### src/rtl/instruction_fetch.sv
// -----------------------------------------------------------------------------
// instruction_fetch
//
// Fetch front end. Holds the program counter, drives the instruction memory's
// combinational read port with it, and buffers fetched {instruction, PC} pairs
// in a small circular FIFO that decode drains through a valid/ready handshake.
// A redirect from branch/jump resolution flushes the buffer and restarts fetch
// at the target address.
//
// Parameters
//   INIT_PC         PC loaded at reset
//   DEPTH           fetch-buffer entries (power of two, >= 2)
//
// Ports
//   clk             system clock, rising edge
//   rst_n           asynchronous active-low reset
//   fetch_en        fetch enable; low freezes the PC while the buffer drains
//   imem_addr       fetch address (combinational copy of the PC)
//   imem_instr      instruction word returned combinationally for imem_addr
//   out_valid       buffer head holds a valid entry
//   out_ready       decode accepts the head this cycle
//   out_instr       head instruction (registered)
//   out_pc          PC of the head instruction (registered)
//   redirect_valid  one-cycle redirect request
//   redirect_pc     redirect target
//   occupancy       number of buffered entries
//   fault           sticky misaligned-redirect flag   (FETCH_ALIGN_CHECK_EN)
//   fault_pc        offending redirect target         (FETCH_ALIGN_CHECK_EN)
//
// Build option
//   FETCH_ALIGN_CHECK_EN  when defined, a redirect to a non word-aligned target
//                         raises a sticky fault that stops all fetching until
//                         reset. When undefined, the target is silently forced
//                         to word alignment and fetch continues.
// -----------------------------------------------------------------------------
module instruction_fetch #(
    parameter logic [31:0] INIT_PC = 32'h0000_3000,
    parameter int unsigned DEPTH   = 2
) (
    input  logic                     clk,
    input  logic                     rst_n,
    input  logic                     fetch_en,
    output logic [31:0]              imem_addr,
    input  logic [31:0]              imem_instr,
    output logic                     out_valid,
    input  logic                     out_ready,
    output logic [31:0]              out_instr,
    output logic [31:0]              out_pc,
    input  logic                     redirect_valid,
    input  logic [31:0]              redirect_pc,
    output logic [$clog2(DEPTH):0]   occupancy
`ifdef FETCH_ALIGN_CHECK_EN
    ,
    output logic                     fault,
    output logic [31:0]              fault_pc
`endif
);

    localparam int unsigned PTR_W = $clog2(DEPTH);
    localparam int unsigned CNT_W = PTR_W + 1;

    // -------------------------------------------------------------------------
    // State
    // -------------------------------------------------------------------------
    logic [31:0]      pc_q,     pc_d;
    logic [PTR_W-1:0] rd_ptr_q, rd_ptr_d;
    logic [PTR_W-1:0] wr_ptr_q, wr_ptr_d;
    logic [CNT_W-1:0] count_q,  count_d;
    logic [31:0]      head_instr_q, head_instr_d;
    logic [31:0]      head_pc_q,    head_pc_d;

    logic [31:0]      instr_mem_q [DEPTH];
    logic [31:0]      pc_mem_q    [DEPTH];

    logic             fault_blk;        // fetch halted by a latched fault
    logic             redirect_take;    // redirect that actually takes effect
    logic [31:0]      redirect_target;
    logic             deq;
    logic             enq;

    // -------------------------------------------------------------------------
    // Alignment handling
    // -------------------------------------------------------------------------
`ifdef FETCH_ALIGN_CHECK_EN
    logic        fault_q;
    logic [31:0] fault_pc_q;

    assign fault_blk       = fault_q;
    // A misaligned target is loaded as-is; the fault stops fetch anyway.
    assign redirect_target = redirect_pc;
    assign fault           = fault_q;
    assign fault_pc        = fault_pc_q;

    always_ff @(posedge clk or negedge rst_n) begin
        if (!rst_n) begin
            fault_q    <= 1'b0;
            fault_pc_q <= 32'h0;
        end else if (redirect_take && (redirect_pc[1:0] != 2'b00)) begin
            fault_q    <= 1'b1;
            fault_pc_q <= redirect_pc;
        end
    end
`else
    logic unused_redirect_lsbs;

    assign fault_blk            = 1'b0;
    assign redirect_target      = {redirect_pc[31:2], 2'b00};
    assign unused_redirect_lsbs = ^redirect_pc[1:0];
`endif

    // -------------------------------------------------------------------------
    // Handshake and enqueue decision
    // -------------------------------------------------------------------------
    // Once a fault is latched, further redirects are ignored entirely.
    assign redirect_take = redirect_valid && !fault_blk;

    assign deq = out_valid && out_ready;
    // A full buffer can still accept when the head leaves in the same cycle.
    assign enq = fetch_en && !redirect_valid && !fault_blk &&
                 ((count_q < CNT_W'(DEPTH)) || deq);

    // -------------------------------------------------------------------------
    // Next-state logic
    // -------------------------------------------------------------------------
    // NOTE: every signal assigned in an always_comb gets a default at the top
    // of the block so no path leaves it unassigned and infers a latch.
    always_comb begin
        pc_d     = pc_q;
        rd_ptr_d = rd_ptr_q;
        wr_ptr_d = wr_ptr_q;
        count_d  = count_q;

        if (redirect_take) begin
            // A same-cycle deq is consumed by decode but needs no bookkeeping:
            // the whole buffer is discarded.
            pc_d     = redirect_target;
            rd_ptr_d = '0;
            wr_ptr_d = '0;
            count_d  = '0;
        end else begin
            if (deq) begin
                rd_ptr_d = rd_ptr_q + PTR_W'(1);
            end
            if (enq) begin
                wr_ptr_d = wr_ptr_q + PTR_W'(1);
                pc_d     = pc_q + 32'd4;   // wraps modulo 2^32
            end
            count_d = count_q + CNT_W'(enq) - CNT_W'(deq);
        end
    end

    // The head is kept in dedicated registers so out_* come straight from
    // flops. The next head is the entry at rd_ptr_d, unless that slot is the
    // one being written this cycle (buffer empty or draining its last entry),
    // in which case the incoming word is forwarded into the head register.
    always_comb begin
        head_instr_d = instr_mem_q[rd_ptr_d];
        head_pc_d    = pc_mem_q[rd_ptr_d];
        if (enq && (wr_ptr_q == rd_ptr_d)) begin
            head_instr_d = imem_instr;
            head_pc_d    = pc_q;
        end
    end

    // -------------------------------------------------------------------------
    // Registers
    // -------------------------------------------------------------------------
    // NOTE: sequential state is updated with non-blocking assignments so all
    // flops sample their inputs from the same pre-edge values.
    always_ff @(posedge clk or negedge rst_n) begin
        if (!rst_n) begin
            pc_q         <= INIT_PC;
            rd_ptr_q     <= '0;
            wr_ptr_q     <= '0;
            count_q      <= '0;
            head_instr_q <= 32'h0;
            head_pc_q    <= 32'h0;
        end else begin
            pc_q         <= pc_d;
            rd_ptr_q     <= rd_ptr_d;
            wr_ptr_q     <= wr_ptr_d;
            count_q      <= count_d;
            head_instr_q <= head_instr_d;
            head_pc_q    <= head_pc_d;
        end
    end

    // NOTE: buffer storage carries no reset; validity is tracked by count_q
    // alone, so clearing the array would only add reset fan-out.
    always_ff @(posedge clk) begin
        if (enq) begin
            instr_mem_q[wr_ptr_q] <= imem_instr;
            pc_mem_q[wr_ptr_q]    <= pc_q;
        end
    end

    // -------------------------------------------------------------------------
    // Outputs
    // -------------------------------------------------------------------------
    assign imem_addr = pc_q;
    assign out_valid = (count_q != '0);
    assign occupancy = count_q;
    assign out_instr = head_instr_q;
    assign out_pc    = head_pc_q;

endmodule
### config.mk
export PLATFORM = ihp-sg13g2
export DESIGN_NAME = instruction_fetch
export DESIGN_NICKNAME = d
export VERILOG_FILES = /design/src/rtl/instruction_fetch.sv
export SDC_FILE = /design/constraint.sdc
export NUM_CORES = 1
export LEC_CHECK = 0
export BUFFER_PORTS_ARGS = -buffer_cell sg13g2_buf_2
export CORE_MARGIN = 22
export CORE_UTILIZATION = 61
export CTS_CLUSTER_SIZE = 4
export DETAILED_ROUTE_END_ITERATION = 10
export GPL_TIMING_DRIVEN = 0
export PLACE_DENSITY = 0.92
export SYNTH_ARGS = -nofsm -noshare
export SYNTH_HDL_FRONTEND = slang
export SYNTH_SLANG_ARGS = --single-unit
### constraint.sdc
create_clock -name clk -period 2.9 [get_ports clk]
set_clock_uncertainty 0.1 [all_clocks]
set_input_delay 0.29 -clock clk [delete_from_list [all_inputs] [get_ports clk]]
set_output_delay 0.29 -clock clk [all_outputs]
set_load 0.01 [all_outputs]
==> out/metrics.csv <==
metric;value;unit
area_growth_syn_to_layout;30.8;%
final_cell_mix;mux2_1, dfrbpq_1, buf_2, tiehi, buf_1;
r2r_end;out_pc[18];
hold_end;imem_addr[2];
ff2ff_path_depth;11;
rrSetupSlack;0.82;ns
cap_violations;0;
wl_metal3;15.3;mm
worstHoldStart;redirect_pc[2];
avgViaCountPerCell;5.95;
finalPower;0.0108;W
drt_wl_total;36.6;mm
yosysTopAreaCell;dfrbpq_1;
hold_buffers;0;
grt_usage;0.105;
tap_cells;0;
slew_headroom;0.871;
synth_cell_types;31;
setup_violations;0;
grt_pass1_vias;7170;
drive_above_1_share;0.231;
synth.area.top_cells;dfrbpq_1, mux2_1, o21ai_1, nand2_1, buf_1;
switching_share;0.177;
cts_max_level;3;
finalMaxSlewViolations;0;
cp-end-kind;flop;
powerDensity;462;nW/µm²
die_y;215;µm
min_path_type;primary input to flop;
synthCells;730;
power_frac_clock;0.385;
cts_buffers;64;
clk_pin_slew_worst_paths;0.02;ns
p_int;0.00885;W
cts_tree;built;
synth_top_area_share;0.605;
drc;0;
antenna_found_initial;0;
ys_seq_area_frac;0.605;
dp_hpwl;26.6;mm
routedWlPerCell;32.4;µm
drv_fanout;0;
tns;0;ns
cp.arrival;2.17;ns
cts_setup_buffers;0;
fmax;481;MHz
clockRootBuffer;buf_8;
drt-pass1-iter-count;5;
switching_power;0.00190;W
pin_count;168;
min_path_cells;3;
rsz0062_at_grt;no;
ir_worst_vdd;5.88;mV
fp.coreArea;29000;µm²
die_area;46200;µm²
rows;45;
place_congestion;0.521;
dr_wl_metal4;1.30;mm
cpMostUsedCell;buf_4;
crit-reg2reg-launch;occupancy[1];
synth-seq-cells;220;
fp.dieW;215;µm
grt_first_pass_wirelength;53.9;mm
grt_max_degree;9;
portBuffers;159;
fin_crit_sh;0.716;
critPathKind;flop to flop;
clock_path_buffers;3;
route.antenna.remaining_nets;0;
crit_chain;buf_4 -> o21ai_1 -> xor2_1 -> nor2_1 -> buf_2 -> buf_1 -> mux2_1 -> buf_4 -> buf_4 -> buf_1 -> mux2_2;
ys.flop_type;dfrbpq_1;
crit_slowest_cell;buf_1;
vias;6728;
grt_overflow;0;
period_needed;2.08;ns
cp_max_fo;8;
drt-initial-drc-count;341;
postSynthAreaPerCell;24.4;µm²
slowest_delay;0.25;ns
synth_area;17800;µm²
wl_metal2;20.0;mm
status;completed;
p_comb_frac;0.118;
mostFrequentLayoutCell;mux2_1;
critPathRequiredTime;3.00;ns
cp-start-kind;flop;
yosys_warnings;1;
clk_latency;0.32;ns
n_antenna_cell;0;
worstMarginPinSlew;0.324;ns
clock-sinks;220;
sequentialPowerShare;0.497;
nets;1201;
initial_utilization;0.615;
hold_viol_final;0;
cts_resized;0;
leakage;585;nW
## per-layer routing
| metal | vias up | GRT usage | share of wire |
|---|---|---|---|
| Metal1 | 3410 | - | - |
| Metal2 | 3150 | 0.273 | 0.55 |
| Metal3 | 168 | 0.157 | 0.42 |
| Metal4 | 0 | 0.00196 | 0.035 |
| Metal5 | - | 0 | 0 |
## Yosys cell counts, types with 3 or more instances
library cell	count
or3_1	8
mux2_1	242
xnor2_1	13
dfrbpq_1	220
xor2_1	12
nor4_1	5
buf_4	9
buf_1	34
nand2_1	48
o21ai_1	39
nand2b_1	5
or2_1	4
buf_8	4
buf_2	17
nor2_1	9
nand3_1	15
inv_1	9
and2_1	3
nor2b_1	6
nand4_1	10
nor3_1	4
## worst max-delay path, delay by kind of cell (launching register included)
family / cells / cell delay, ns
buffers and inverters: 6 / 0.97
muxes: 2 / 0.41
DFF: 1 / 0.18
xor gates and xnor gates: 1 / 0.12
AOI/OAI and AO/OA: 1 / 0.08
and+or+nand+nor: 1 / 0.08
## worst max-delay path by stage
stage                            start       endpoint  slack (ns)  depth (start not counted)
after floorplan           imem_addr[5]  imem_addr[22]        1.47                          8
after global placement           rst_n  out_instr[22]         1.0                          1
after detailed placement     out_ready  out_instr[30]        0.76                         11
after CTS                 occupancy[1]     out_pc[18]        0.80                         11
after global routing      occupancy[1]     out_pc[18]        0.71                         11
final                     occupancy[1]     out_pc[18]        0.82                         11
## per-stage QoR
stage / utilization / cells / hold WS, ns / instance area, µm² / setup slack [ns]
after global placement: 0.696 / 1015 / 0.171 / 20200 / 0.997
after CTS: 0.804 / 1131 / 0.0130 / 23300 / 0.796
after detailed placement: 0.709 / 1066 / 0.177 / 20500 / 0.758
final: 0.804 / 1131 / 0.0312 / 23300 / 0.823
after global routing: 0.804 / 1131 / 0.00853 / 23300 / 0.706
after floorplan: - / 856 / 0.163 / 18700 / 1.47
## power groups by stage
stage               registers (W)  logic [W]  clock network (W)
floorplan                 0.00535   0.000746                  0
global placement          0.00533    0.00120                  0
detailed placement        0.00536    0.00125                  0
CTS                       0.00535    0.00128            0.00415
global route              0.00540    0.00137            0.00428
finish                    0.00535    0.00127            0.00414
## kinds of logic (layout without fill, tap and decap cells)
kind of cell / count (synthesis) / after routing / synth area share
mux: 244 / 244 / 0.249
flops: 220 / 220 / 0.605
simple gates: 125 / 125 / 0.0643
buf+inv: 74 / 349 / 0.0404
compound gates: 40 / 40 / 0.0205
xor+xnor: 25 / 25 / 0.0204
other cells: 2 / 128 / 0.000815
## sequential cells by signal (all words and copies together), names as in the netlist
register and cells:
out_instr 32, pc_mem_q 60, occupancy 2, rd_ptr_q 1, out_pc 30, imem_addr 30
instr_mem_q 64, wr_ptr_q 1
## area by class of cell
| type | instances | area [µm²] |
|---|---|---|
| Sequential cell | 220 | 10800 |
| Timing Repair Buffer | 210 | 1810 |
| Fill cell | 950 | 5690 |
| Clock buffer | 65 | 2750 |
| Multi-Input combinational cell | 434 | 6300 |
| Inverter | 9 | 49.0 |
| Buffer | 65 | 671 |
| Tie cell | 128 | 929 |
(Power assumes the default switching activity.)
